==> src/rtl/store_buffer.sv <==
// store_buffer: word-addressed write buffer between MEM stage and data memory; optional forwarding via STORE_BUFFER_FORWARD_EN
//   st_valid/st_ready/st_addr/st_data : store enqueue handshake from the pipeline
//   ld_req/ld_addr/ld_data/ld_hit/ld_stall : zero-latency load path with pending-store check
//   mem_write/mem_read/mem_addr/mem_wdata/mem_rdata : shared single-port memory interface
//   count/empty/full : occupancy status
module store_buffer #(
  parameter int DEPTH  = 4,
  parameter int DATA_W = 32,
  parameter int ADDR_W = 32
) (
  input  logic                       clk,
  input  logic                       rst_n,
  input  logic                       st_valid,
  output logic                       st_ready,
  input  logic [ADDR_W-1:0]          st_addr,
  input  logic [DATA_W-1:0]          st_data,
  input  logic                       ld_req,
  input  logic [ADDR_W-1:0]          ld_addr,
  output logic [DATA_W-1:0]          ld_data,
  output logic                       ld_hit,
  output logic                       ld_stall,
  output logic                       mem_write,
  output logic                       mem_read,
  output logic [ADDR_W-1:0]          mem_addr,
  output logic [DATA_W-1:0]          mem_wdata,
  input  logic [DATA_W-1:0]          mem_rdata,
  output logic [$clog2(DEPTH):0]     count,
  output logic                       empty,
  output logic                       full
);
  localparam int PW = $clog2(DEPTH);
  localparam int CW = PW + 1;
  localparam int WA = ADDR_W - 2;
  logic [WA-1:0]     e_addr [DEPTH];
  logic [DATA_W-1:0] e_data [DEPTH];
  logic [PW-1:0]     head, tail, idx;
  logic              match, enq;
  logic [DATA_W-1:0] fwd;
  logic              unused_lo;
  assign unused_lo = ^st_addr[1:0];
  // scan oldest to youngest so the last match seen is the youngest
  always_comb begin
    match = 1'b0;
    fwd   = '0;
    idx   = head;
    for (int k = 0; k < DEPTH; k++) begin
      idx = head + PW'(k);
      if (CW'(k) < count && e_addr[idx] == ld_addr[ADDR_W-1:2]) begin
        match = 1'b1;
        fwd   = e_data[idx];
      end
    end
  end
`ifdef STORE_BUFFER_FORWARD_EN
  assign ld_hit   = ld_req & match;
  assign ld_stall = 1'b0;
`else
  assign ld_hit   = 1'b0;
  assign ld_stall = ld_req & match;
`endif
  assign empty     = count == '0;
  assign full      = count == CW'(DEPTH);
  assign st_ready  = ~full;
  assign mem_read  = ld_req & ~ld_hit & ~ld_stall;
  assign mem_write = ~mem_read & ~empty;
  assign mem_addr  = mem_read ? ld_addr : {e_addr[head], 2'b00};
  assign mem_wdata = e_data[head];
  assign ld_data   = ld_hit ? fwd : mem_read ? mem_rdata : '0;
  assign enq       = st_valid & ~full;
  always_ff @(posedge clk or negedge rst_n) begin
    if (!rst_n) begin
      head  <= '0;
      tail  <= '0;
      count <= '0;
      for (int i = 0; i < DEPTH; i++) begin
        e_addr[i] <= '0;
        e_data[i] <= '0;
      end
    end else begin
      if (enq) begin
        e_addr[tail] <= st_addr[ADDR_W-1:2];
        e_data[tail] <= st_data;
        tail         <= tail + 1'b1;
      end
      if (mem_write) head <= head + 1'b1;
      count <= count + CW'(enq) - CW'(mem_write);
    end
  end
endmodule
==> config.mk <==
export PLATFORM = ihp-sg13g2
export DESIGN_NAME = store_buffer
export DESIGN_NICKNAME = d
export VERILOG_FILES = /design/src/rtl/store_buffer.sv
export SDC_FILE = /design/constraint.sdc
export NUM_CORES = 1
export LEC_CHECK = 0
export BUFFER_PORTS_ARGS = -buffer_cell sg13g2_buf_1
export CORE_MARGIN = 30
export CORE_UTILIZATION = 45
export DETAILED_ROUTE_END_ITERATION = 8
export GPL_TIMING_DRIVEN = 0
export PLACE_DENSITY = 0.68
export SLEW_MARGIN = 20
export SYNTH_ARGS = -nofsm -noshare
export SYNTH_HDL_FRONTEND = slang
export SYNTH_SLANG_ARGS = --single-unit
==> constraint.sdc <==
create_clock -name clk -period 2.05 [get_ports clk]
set_input_delay 0.205 -clock clk [delete_from_list [all_inputs] [get_ports clk]]
set_output_delay 0.205 -clock clk [all_outputs]
set_load 0.03 [all_outputs]
==> out/qor.txt, run 1 <==
Total count of hold-check failures in the final report - 0
Fraction of layout cells with a size suffix above 1 - 16.4%
Failing checks - negative setup slack
Final Non-Filler Cells - 1891
Total nets after synthesis - 1552
Top cells by count, synth - 437 x sg13g2_mux2_1, 255 x sg13g2_dfrbpq_1, 101 x sg13g2_buf_1
Diode count - 0
Setup TNS Final - -76.33 ns
Path class of the lowest-slack min-delay path - in2reg
N_taps - 0
Clock tree from TritonCTS - built
Dominant cell type by area after synthesis - sg13g2_dfrbpq_1
Initial Utilization - 45.7%
Final critical-path required period - 3.31 ns
Number of max-fanout violations in the final report - 0
Count of vias placed by the detailed router - 13800
Violation count after the first detailed-routing iteration - 1437
Power per cell area - 899 nW/um^2
Fill cell instance count of the final layout - 3202
Cell variety after synth - 34
DR WL/cell - 46.2 um
Type of origin of the critical path - flop
1st-pass router iterations - 5
Biggest area contributors in the synthesized netlist - sg13g2_dfrbpq_1 42%, sg13g2_mux2_1 27%, sg13g2_mux4_1 7.3%
Final setup fails - 137
Number of CTS-inserted buffers - 41
Post-CTS Hold Fix Bufs - 0
Total Die Area - 100000 sq um
Signal arrival time at the worst endpoint - 3.10 ns
Cell type of the slowest stage on the worst timing path - sg13g2_dfrbpq_2
Worst-path maximum fanout - 8
Pin count of the biggest net entering global routing - 9
Clock root buffer master - sg13g2_buf_8
Core box area - 64900 sq um
Transition at the pin with the smallest max-transition slack - 0.450 ns
Category of the most critical setup path - reg2out
Via count of the first global-routing pass - 14300
Fin worst setup slack - -1.26 ns
Layout net count - 2024
Synthesized area - 29700 sq um
Post-synthesis sequential element count - 255
Status - finished, violations left
Seq/Total Area, Yosys - 42.1%
Post-route fraction of the period consumed by the critical path - 161%
Die Ht - 317 um
Count of max-cap constraint violations - 0
Antenna violations before repair - 0
Width of the die - 317 um
Count of input and output buffers - 202
Kind of end point of the critical path - output pin
Clock transition at path regs - 0.03 ns
Most repeated cell in the gate-level netlist after synthesis - sg13g2_mux2_1
Area growth, synth to finish - 25.1%
Cell Count Post-Placement - 1740
HPWL after DPL - 69.1 mm
Sink Count - 255
Total congestion overflow after global routing - 0
Number of buffers on the longest clock path - 3
Worst path max stage delay - 0.20 ns
Worst vdd ir - 19100 uV
Headroom to the max-slew limit - 82.1%
Worst Path Buf+Inv - 20
Gate count of the mapped netlist - 1420
Proportion of netlist area held by the largest area contributor - 42.1%
Clock latency of the later-clocked register in the worst-skew pair - 0.32 ns
RSZ-0062 raised after global routing - true
Post-synthesis area per instance - 20.9 sq um
Most frequently used flop master after synthesis - sg13g2_dfrbpq_1
Rows - 67
Drt total wl - 87.4 mm
Total global-route track usage - 11.0%
Cell repeated most along the worst path - sg13g2_buf_1
Vias/cell - 7.29
Maximum achievable frequency - 303 MHz
Final setup skew - 0.0164 ns
Final-report max-slew violation count - 0
Antenna-violating nets left - 0
Io pins - 238
Critical path data required time - 1.85 ns
Residual DRC - 0
Placer congestion estimate - 0.644
Yosys synthesis warning count - 1
Reported leakage power - 2090 nW
Global-route wire length before repair - 123 mm
CTS HTree Levels - 3
Cell type group with the largest total delay on the critical path - buffers and inverters
==> flip-flops by register name, summed over array words and instances, names as in the netlist <==
signal,count
e_data,128
e_addr,120
count,3
head,2
tail,2
==> power breakdown <==
part | internal, W | switching (W)
combinational | 0.00952 | 0.00859
clock | 0.00259 | 0.00144
sequential | 0.0102 | 0.00102
==> worst paths after layout <==
check | to | slack [ns] | depth (start not counted) | from
min in group asynchronous | head[0] | 0.60 | 3 | rst_n
worst max register to register | head[1] | -0.45 | 16 | head[1]
worst max-delay path | ld_stall | -1.26 | 27 | head[0]
worst min-delay path | e_addr[53] | 0.11 | 2 | st_addr[25]
worst min register to register | e_data[54] | 0.31 | 1 | e_data[54]
max in group asynchronous | e_data[30] | 0.70 | 6 | rst_n
==> cells by family (layout without fill, tap and decap cells) <==
logic type	after synthesis	count (layout)	share of synthesized area, %
AND/OR/NAND/NOR	287	287	9.14
XOR/XNOR	97	97	4.74
multiplexers	494	494	34.0
AO/OA/AOI/OAI	98	98	3.43
flip-flops	255	255	42.1
buffers and inverters	188	659	6.56
other	1	1	0.0244
==> routing by layer <==
layer / GRT usage, % / routed length [um]
Metal5: 0.269 / 1080
Metal4: 1.93 / 7890
Metal2: 24.3 / 38900
Metal3: 18.2 / 39600
==> repair_timing <==
| action | in CTS | in global routing |
|---|---|---|
| setup endpoints to repair | 180 | 263 |
| pin swaps | 32 | 33 |
| resized for setup | 326 | 104 |
| setup buffers | 144 | 16 |
| endpoints found under the hold margin | 0 | 0 |
==> layout make-up <==
class,instances,area [sq um],area share (%)
multi-input combinational,976,15500,41.6
sequential,255,12500,33.7
tie,1,7.26,0.0195
clock buffer,41,1660,4.48
buffer,146,2010,5.42
timing repair buffer,430,5260,14.2
clock inverter,1,5.44,0.0147
inverter,41,223,0.601
==> through the flow <==
stage	hold slack (ns)	util [%]	cell area [sq um]	total power [W]	setup slack (ns)
after floorplan	0.299	-	29800	0.0216	-0.0218
after global placement	0.308	48.1	31200	0.0256	-4.29
after detailed placement	0.310	49.4	32100	0.0261	-3.04
after CTS	0.0894	56.1	36400	0.0322	-1.21
after global routing	0.0876	57.2	37100	0.0345	-1.42
final	0.115	57.2	37100	0.0334	-1.26
==> placed cells by master (no fill, tap or decap), types with 31 or more instances in the layout <==
master           instances
sg13g2_buf_16           65
sg13g2_mux4_1           57
sg13g2_and2_1           36
sg13g2_buf_4            63
sg13g2_buf_8            91
sg13g2_dfrbpq_1        254
sg13g2_buf_1           376
sg13g2_mux2_1          407
sg13g2_xnor2_1          93
sg13g2_nand2_1          34
sg13g2_nor2_1           42
sg13g2_nand4_1          36
sg13g2_inv_1            42
sg13g2_a21oi_1          31
Note: power is estimated with default switching activity, not from simulation.
==> run 2, diff against run 1 <==
==> constraint.sdc (replaced) <==
create_clock -name clk -period 2.9 [get_ports clk]
set_input_delay 0.29 -clock clk [delete_from_list [all_inputs] [get_ports clk]]
set_output_delay 0.29 -clock clk [all_outputs]
set_load 0.03 [all_outputs]
==> run 2 against run 1 <==
  * The flow still finishes with violations (negative setup slack)
  * Sequential share of layout area rose by 0.67 points
  * Core utilization fell by 1.1 points
  * Register-to-register slack improved by 0.89 ns
  * Critical endpoint is now mem_addr[24]
  * Die area unchanged
  * Cell area is 1.9% lower
  * Non-clock buffer count is 42 lower
==> out/qor.txt, run 2 (synthesized netlist as in run 1, its figures left out) <==
Power per cell area - 627 nW/um^2 (was 899 nW/um^2)
N_taps - 0 (unchanged)
RSZ-0062 raised after global routing - true (unchanged)
Largest registers in the final layout - e_data x128, e_addr x120, count x3 (unchanged)
Area of the multi-input gates - 15500 sq um (about the same)
Count of vias placed by the detailed router - 13400 (was 13800)
Placer congestion estimate - 0.648 (was 0.644)
Vias/cell - 7.26 (was 7.29)
Total global-route track usage - 10.7% (was 11.0%)
Width of the die - 317 um (unchanged)
1st-pass router iterations - 7 (was 5)
Clock latency of the later-clocked register in the worst-skew pair - 0.30 ns (was 0.32 ns)
Drt total wl - 85.5 mm (was 87.4 mm)
Count of input and output buffers - 202 (unchanged)
Fill cell instance count of the final layout - 3276 (was 3202)
Rows - 67 (unchanged)
Violation count after the first detailed-routing iteration - 1174 (was 1437)
Failing checks - negative setup slack (unchanged)
Die Ht - 317 um (unchanged)
Flip-flop count of the largest register, all copies and words added - 128 (unchanged)
Total count of hold-check failures in the final report - 0 (unchanged)
Sink Count - 255 (unchanged)
Type of origin of the critical path - flop (unchanged)
Number of max-fanout violations in the final report - 0 (unchanged)
Via count of the first global-routing pass - 13900 (was 14300)
Critical path data required time - 2.61 ns (was 1.85 ns)
Transition at the pin with the smallest max-transition slack - 0.374 ns (was 0.450 ns)
Layout net count - 1982 (was 2024)
Antenna violations before repair - 0 (unchanged)
Final-report max-slew violation count - 0 (unchanged)
Reported leakage power - 2110 nW (was 2090 nW)
Global-route wire length before repair - 120 mm (was 123 mm)
DR WL/cell - 46.2 um (about the same)
Setup TNS Final - -12.46 ns (was -76.33 ns)
Most common cell after layout, fill and taps aside - sg13g2_mux2_1 (unchanged)
Final critical-path required period - 3.15 ns
Total congestion overflow after global routing - 0 (unchanged)
Signal arrival time at the worst endpoint - 2.86 ns (was 3.10 ns)
Diode count - 0 (unchanged)
Post-place setup slack - -2.19 ns (was -3.04 ns)
Residual DRC - 0 (unchanged)
Worst-path maximum fanout - 8 (unchanged)
Fraction of layout cells with a size suffix above 1 - 14.5% (was 16.4%)
Final setup fails - 66 (was 137)
Category of the most critical setup path - reg2out (unchanged)
Post-route fraction of the period consumed by the critical path - 109%
Io pins - 238 (unchanged)
Maximum achievable frequency - 317 MHz
Antenna-violating nets left - 0 (unchanged)
Register name with the most flops - e_data (unchanged)
Initial Utilization - 45.7% (unchanged)
Number of CTS-inserted buffers - 41 (unchanged)
Pin count of the biggest net entering global routing - 9 (unchanged)
HPWL after DPL - 68.5 mm (was 69.1 mm)
Fin worst setup slack - -0.254 ns (was -1.26 ns)
Final setup skew - 0.0140 ns (was 0.0164 ns)
Clock root buffer master - sg13g2_buf_8 (unchanged)
Area growth, synth to finish - 22.6% (was 25.1%)
Core box area - 64900 sq um (unchanged)
Combined flip-flop and latch cell area - 12500 sq um (unchanged)
Setup slack on the worst flop-to-flop path - 0.44 ns (was -0.45 ns)
Number of buffers on the longest clock path - 3 (unchanged)
Worst vdd ir - 7380 uV (was 19100 uV)
Status - finished, violations left (unchanged)
Kind of end point of the critical path - output pin (unchanged)
Clock tree from TritonCTS - built (unchanged)
Path class of the lowest-slack min-delay path - in2reg (unchanged)
Post-CTS Hold Fix Bufs - 0 (unchanged)
Commonest cells after routing, fill and taps aside - 419 x sg13g2_mux2_1, 361 x sg13g2_buf_1, 254 x sg13g2_dfrbpq_1, 93 x sg13g2_xnor2_1, 87 x sg13g2_buf_8 (was 407 x sg13g2_mux2_1, 376 x sg13g2_buf_1, 254 x sg13g2_dfrbpq_1, 93 x sg13g2_xnor2_1, 91 x sg13g2_buf_8)
CTS HTree Levels - 3 (unchanged)
Total Die Area - 100000 sq um (unchanged)
Headroom to the max-slew limit - 85.1% (was 82.1%)
Count of max-cap constraint violations - 0 (unchanged)
Clock transition at path regs - 0.03 ns (about the same)
## run 2: cell types whose count changed in the layout (fill, tap and decap cells not counted), sizes merged
cell and change:
buf -42
## run 2: power by group
part / internal (W) / switching, W
combinational: 0.00617 / 0.00586
sequential: 0.00721 / 0.000729
clock: 0.00183 / 0.00101
## run 2: layout make-up
class,instances,share of cell area (%)
tie cells,1,0.0199
clock inverters,1,0.0150
multi-input cells,976,42.5
flip-flops and latches,255,34.3
repair buffers,390,12.9
inverters,41,0.618
plain buffers,144,5.11
clock buffers,41,4.57
## run 2: what timing repair did
action,4_1_cts,5_1_grt
setup endpoints to repair,104,84
pin swaps,41,36
setup buffers,80,15
resized for setup,323,46
## run 2: routing by layer
metal | global-route usage [%] | wire length, um | vias up
Metal2 | 24.0 | 38600 | 6441
Metal3 | 17.9 | 39400 | 696
Metal4 | 1.82 | 7130 | 67
Metal1 | - | - | 6225
Metal5 | 0.0134 | 398 | -
## run 2: final timing paths
path,from,end,depth (start not counted)
max in group asynchronous,rst_n,e_data[105],6
min reg2reg,e_data[52],e_data[52],1
max,head[0],mem_addr[24],21
min in group asynchronous,rst_n,e_addr[85],3
min,st_addr[5],e_addr[63],2
max reg2reg,head[0],head[1],17
## run 2: through the flow
| stage | instance area, sq um | cells | hold WS [ns] | util [%] | total power [W] |
|---|---|---|---|---|---|
| after CTS | 36100 | 1852 | 0.185 | 55.7 | 0.0224 |
| after detailed placement | 32000 | 1741 | 0.310 | 49.3 | 0.0184 |
| after global routing | 36400 | 1849 | 0.192 | 56.1 | 0.0236 |
| final | 36400 | 1849 | 0.220 | 56.1 | 0.0228 |
| after global placement | 31200 | 1622 | 0.308 | 48.0 | 0.0181 |
| after floorplan | 29700 | 1420 | 0.299 | - | 0.0152 |
## run 2: worst max-delay path, cell delays in order (launching register included)
cell	delay [ns]
sg13g2_dfrbpq_2	0.20
sg13g2_buf_8	0.09
sg13g2_buf_16	0.09
sg13g2_buf_8	0.09
sg13g2_buf_8	0.10
sg13g2_buf_4	0.11
sg13g2_buf_8	0.09
sg13g2_buf_4	0.10
sg13g2_buf_8	0.08
sg13g2_nand4_1	0.12
sg13g2_a22oi_1	0.18
sg13g2_nand4_1	0.24
sg13g2_nor4_2	0.17
sg13g2_nor4_2	0.10
sg13g2_buf_8	0.10
sg13g2_and2_2	0.11
sg13g2_buf_16	0.08
sg13g2_buf_16	0.07
sg13g2_buf_16	0.07
sg13g2_buf_16	0.08
sg13g2_mux2_2	0.18
sg13g2_buf_8	0.10
==> run 3, diff against run 2 <==
--- a/config.mk
+++ b/config.mk
@@ -7,10 +7,10 @@
 export LEC_CHECK = 0
 export BUFFER_PORTS_ARGS = -buffer_cell sg13g2_buf_1
 export CORE_MARGIN = 30
-export CORE_UTILIZATION = 45
+export CORE_UTILIZATION = 53
 export DETAILED_ROUTE_END_ITERATION = 8
 export GPL_TIMING_DRIVEN = 0
-export PLACE_DENSITY = 0.68
+export PLACE_DENSITY = 0.78
 export SLEW_MARGIN = 20
 export SYNTH_ARGS = -nofsm -noshare
 export SYNTH_HDL_FRONTEND = slang
==> constraint.sdc (replaced) <==
create_clock -name clk -period 2.6 [get_ports clk]
set_input_delay 0.26 -clock clk [delete_from_list [all_inputs] [get_ports clk]]
set_output_delay 0.26 -clock clk [all_outputs]
set_load 0.03 [all_outputs]
==> run 3 against run 2 <==
  * The flow still finishes with violations (negative setup slack)
  * Sequential share of layout area increased by 0.10 points
  * Core utilization increased by 9.5 points
  * Worst setup slack got worse by 0.32 ns
  * Combinational power increased by 12%
==> out/qor.txt, run 3 (synthesized netlist as in run 1, its figures left out) <==
Post-route total power - 0.0255 W (was 0.0228 W)
Headroom to the max-slew limit - 81.9% (was 85.1%)
Metal4 wirelength from detailed routing - 8.45 mm (was 7.13 mm)
Count of vias placed by the detailed router - 13900 (was 13400)
Via count of the first global-routing pass - 13900 (about the same)
Kind of end point of the critical path - output pin (unchanged)
Total global-route track usage - 12.1% (was 10.7%)
Critical path data required time - 2.34 ns (was 2.61 ns)
Violation count after the first detailed-routing iteration - 1150 (was 1174)
Category of the most critical setup path - reg2out (unchanged)
Register name with the most flops - e_data (unchanged)
Setup TNS Final - -34.73 ns (was -12.46 ns)
Most common cell after layout, fill and taps aside - sg13g2_mux2_1 (unchanged)
Number of max-fanout violations in the final report - 0 (unchanged)
Post-place setup slack - -2.41 ns (was -2.19 ns)
Sink Count - 255 (unchanged)
Worst-path maximum fanout - 8 (unchanged)
Flip-flop count of the largest register, all copies and words added - 128 (unchanged)
Final critical-path required period - 3.18 ns
Worst hold slack across all endpoints - 0.178 ns (was 0.220 ns)
Path class of the lowest-slack min-delay path - in2reg (unchanged)
Worst Path Buf+Inv - 15 (was 14)
Power per cell area - 703 nW/um^2 (was 627 nW/um^2)
Count of max-cap constraint violations - 0 (unchanged)
Residual DRC - 0 (unchanged)
HPWL after DPL - 66.4 mm (was 68.5 mm)
Cell repeated most along the worst path - sg13g2_buf_1 (was sg13g2_buf_8)
Share of power burned in registers - 34.7% (was 34.8%)
Final-report max-slew violation count - 0 (unchanged)
Cell internal pwr - 0.0169 W (was 0.0152 W)
Status - finished, violations left (unchanged)
Final instance area - 36300 sq um (was 36400 sq um)
Layout net count - 1998 (was 1982)
Total Die Area - 88000 sq um (was 100000 sq um)
Total count of hold-check failures in the final report - 0 (unchanged)
N_taps - 0 (unchanged)
Total Metal3 wirelength after detailed routing - 38.1 mm (was 39.4 mm)
Total congestion overflow after global routing - 0 (unchanged)
Cell type group with the largest total delay on the critical path - buffers and inverters (unchanged)
Count of input and output buffers - 202 (unchanged)
Final setup skew - 0.0162 ns (was 0.0140 ns)
Post-route fraction of the period consumed by the critical path - 122%
Diode count - 0 (unchanged)
Number of CTS-inserted buffers - 41 (unchanged)
CTS HTree Levels - 3 (unchanged)
Worst vdd ir - 8570 uV (was 7380 uV)
Net switching power figure - 0.00859 W (was 0.00760 W)
Fin worst setup slack - -0.575 ns (was -0.254 ns)
Width of the die - 297 um (was 317 um)
Switch share - 33.6% (was 33.3%)
Clock latency of the later-clocked register in the worst-skew pair - 0.31 ns (was 0.30 ns)
Vias/cell - 7.43 (was 7.26)
Clock tree from TritonCTS - built (unchanged)
Io pins - 238 (unchanged)
Pin count of the biggest net entering global routing - 9 (unchanged)
Cell type of the slowest stage on the worst timing path - sg13g2_o21ai_1 (was sg13g2_nand4_1)
Initial Utilization - 53.6% (was 45.7%)
Failing checks - negative setup slack (unchanged)
Portion of total power attributed to combinational logic - 52.7% (was 52.8%)
Worst path max stage delay - 0.25 ns (was 0.24 ns)
Maximum achievable frequency - 315 MHz
DR WL/cell - 45.5 um (was 46.2 um)
Final setup fails - 67 (was 66)
Metal2 wire length - 37.4 mm (was 38.6 mm)
Share of power burned in the clock network - 12.6% (was 12.4%)
Commonest cells after routing, fill and taps aside - 427 x sg13g2_mux2_1, 369 x sg13g2_buf_1, 254 x sg13g2_dfrbpq_1, 93 x sg13g2_xnor2_1, 89 x sg13g2_buf_8 (was 419 x sg13g2_mux2_1, 361 x sg13g2_buf_1, 254 x sg13g2_dfrbpq_1, 93 x sg13g2_xnor2_1, 87 x sg13g2_buf_8)
Global-route wire length before repair - 119 mm (was 120 mm)
Die Ht - 297 um (was 317 um)
Reported leakage power - 1530 nW (was 2110 nW)
Placed cell areas - 32000 sq um (about the same)
Chain of cells forming the critical path - buf_8 > buf_16 > buf_16 > buf_16 > buf_16 > buf_1 > mux2_1 > or2_1 > nand4_1 > o21ai_1 > buf_1 > buf_1 > buf_1 > buf_1 > buf_1 > buf_1 > buf_1 > buf_1 > nand4_1 > nor4_2 > nor4_2 > nor2_1 > buf_4 (was buf_8 > buf_16 > buf_8 > buf_8 > buf_4 > buf_8 > buf_4 > buf_8 > nand4_1 > a22oi_1 > nand4_1 > nor4_2 > nor4_2 > buf_8 > and2_2 > buf_16 > buf_16 > buf_16 > buf_16 > mux2_2 > buf_8)
Clock root buffer master - sg13g2_buf_8 (unchanged)
Signal arrival time at the worst endpoint - 2.92 ns (was 2.86 ns)
Fill cell instance count of the final layout - 2449 (was 3276)
Clock transition at path regs - 0.03 ns (about the same)
Placer congestion estimate - 0.670 (was 0.648)
Core box area - 55300 sq um (was 64900 sq um)
Number of buffers on the longest clock path - 3 (unchanged)
Area growth, synth to finish - 22.3% (was 22.6%)
Post-CTS Hold Fix Bufs - 0 (unchanged)
Antenna-violating nets left - 0 (unchanged)
RSZ-0062 raised after global routing - true (unchanged)
Transition at the pin with the smallest max-transition slack - 0.453 ns (was 0.374 ns)
1st-pass router iterations - 5 (was 7)
Largest registers in the final layout - e_data x128, e_addr x120, count x3 (unchanged)
Type of origin of the critical path - flop (unchanged)
Drt total wl - 84.9 mm (was 85.5 mm)
Rows - 62 (was 67)
Antenna violations before repair - 0 (unchanged)
Fraction of layout cells with a size suffix above 1 - 13.9% (was 14.5%)
## run 3: changes by cell type in the layout (fill, tap and decap cells not counted), sizes merged
cell / change
buf: +16
## run 3: power by group through the flow
stage | clock network, W | logic (W) | registers [W]
final | 0.00321 | 0.0134 | 0.00887
after global routing | 0.00335 | 0.0139 | 0.00900
after CTS | 0.00320 | 0.0129 | 0.00885
after detailed placement | 0 | 0.0115 | 0.00887
after global placement | 0 | 0.0111 | 0.00892
after floorplan | 0 | 0.00839 | 0.00858
## run 3: per-stage QoR
step / instances / utilization (%)
global placement: 1622 / 56.3
global route: 1865 / 65.6
floorplan: 1420 / -
CTS: 1854 / 64.9
detailed placement: 1740 / 57.8
finish: 1865 / 65.6
## run 3: repair_timing
action | CTS | global route
pin swaps | 26 | 25
endpoints found under the setup margin | 104 | 95
setup buffers | 74 | 20
gates resized for setup | 316 | 45
## run 3: routing by layer
layer	up-vias	global-route usage, %	part of all wire (%)
Metal2	6538	27.5	44
Metal1	6274	-	-
Metal5	-	0.0733	1.2
Metal4	107	1.82	9.9
Metal3	941	20.0	45
## run 3: cell type report
cell class / instances / area (sq um) / share of cell area [%]
multi-input combinational: 976 / 15400 / 42.4
sequential: 255 / 12500 / 34.4
timing repair buffer: 405 / 4700 / 12.9
buffer: 145 / 1830 / 5.04
clock buffer: 41 / 1660 / 4.58
inverter: 41 / 225 / 0.620
tie: 1 / 7.26 / 0.0200
clock inverter: 1 / 5.44 / 0.0150
## run 3: path summary, 6_finish.rpt
kind                             startpoint           to  slack, ns  cells after the start
worst min-delay path            st_addr[23]   e_addr[21]       0.18                      2
worst max register to register      head[1]     count[0]       0.02                     17
max in group asynchronous             rst_n   e_addr[25]       1.33                      5
worst min register to register   e_data[98]   e_data[98]       0.31                      1
min in group asynchronous             rst_n  e_addr[117]       0.45                      2
worst max-delay path                head[1]     ld_stall      -0.58                     23
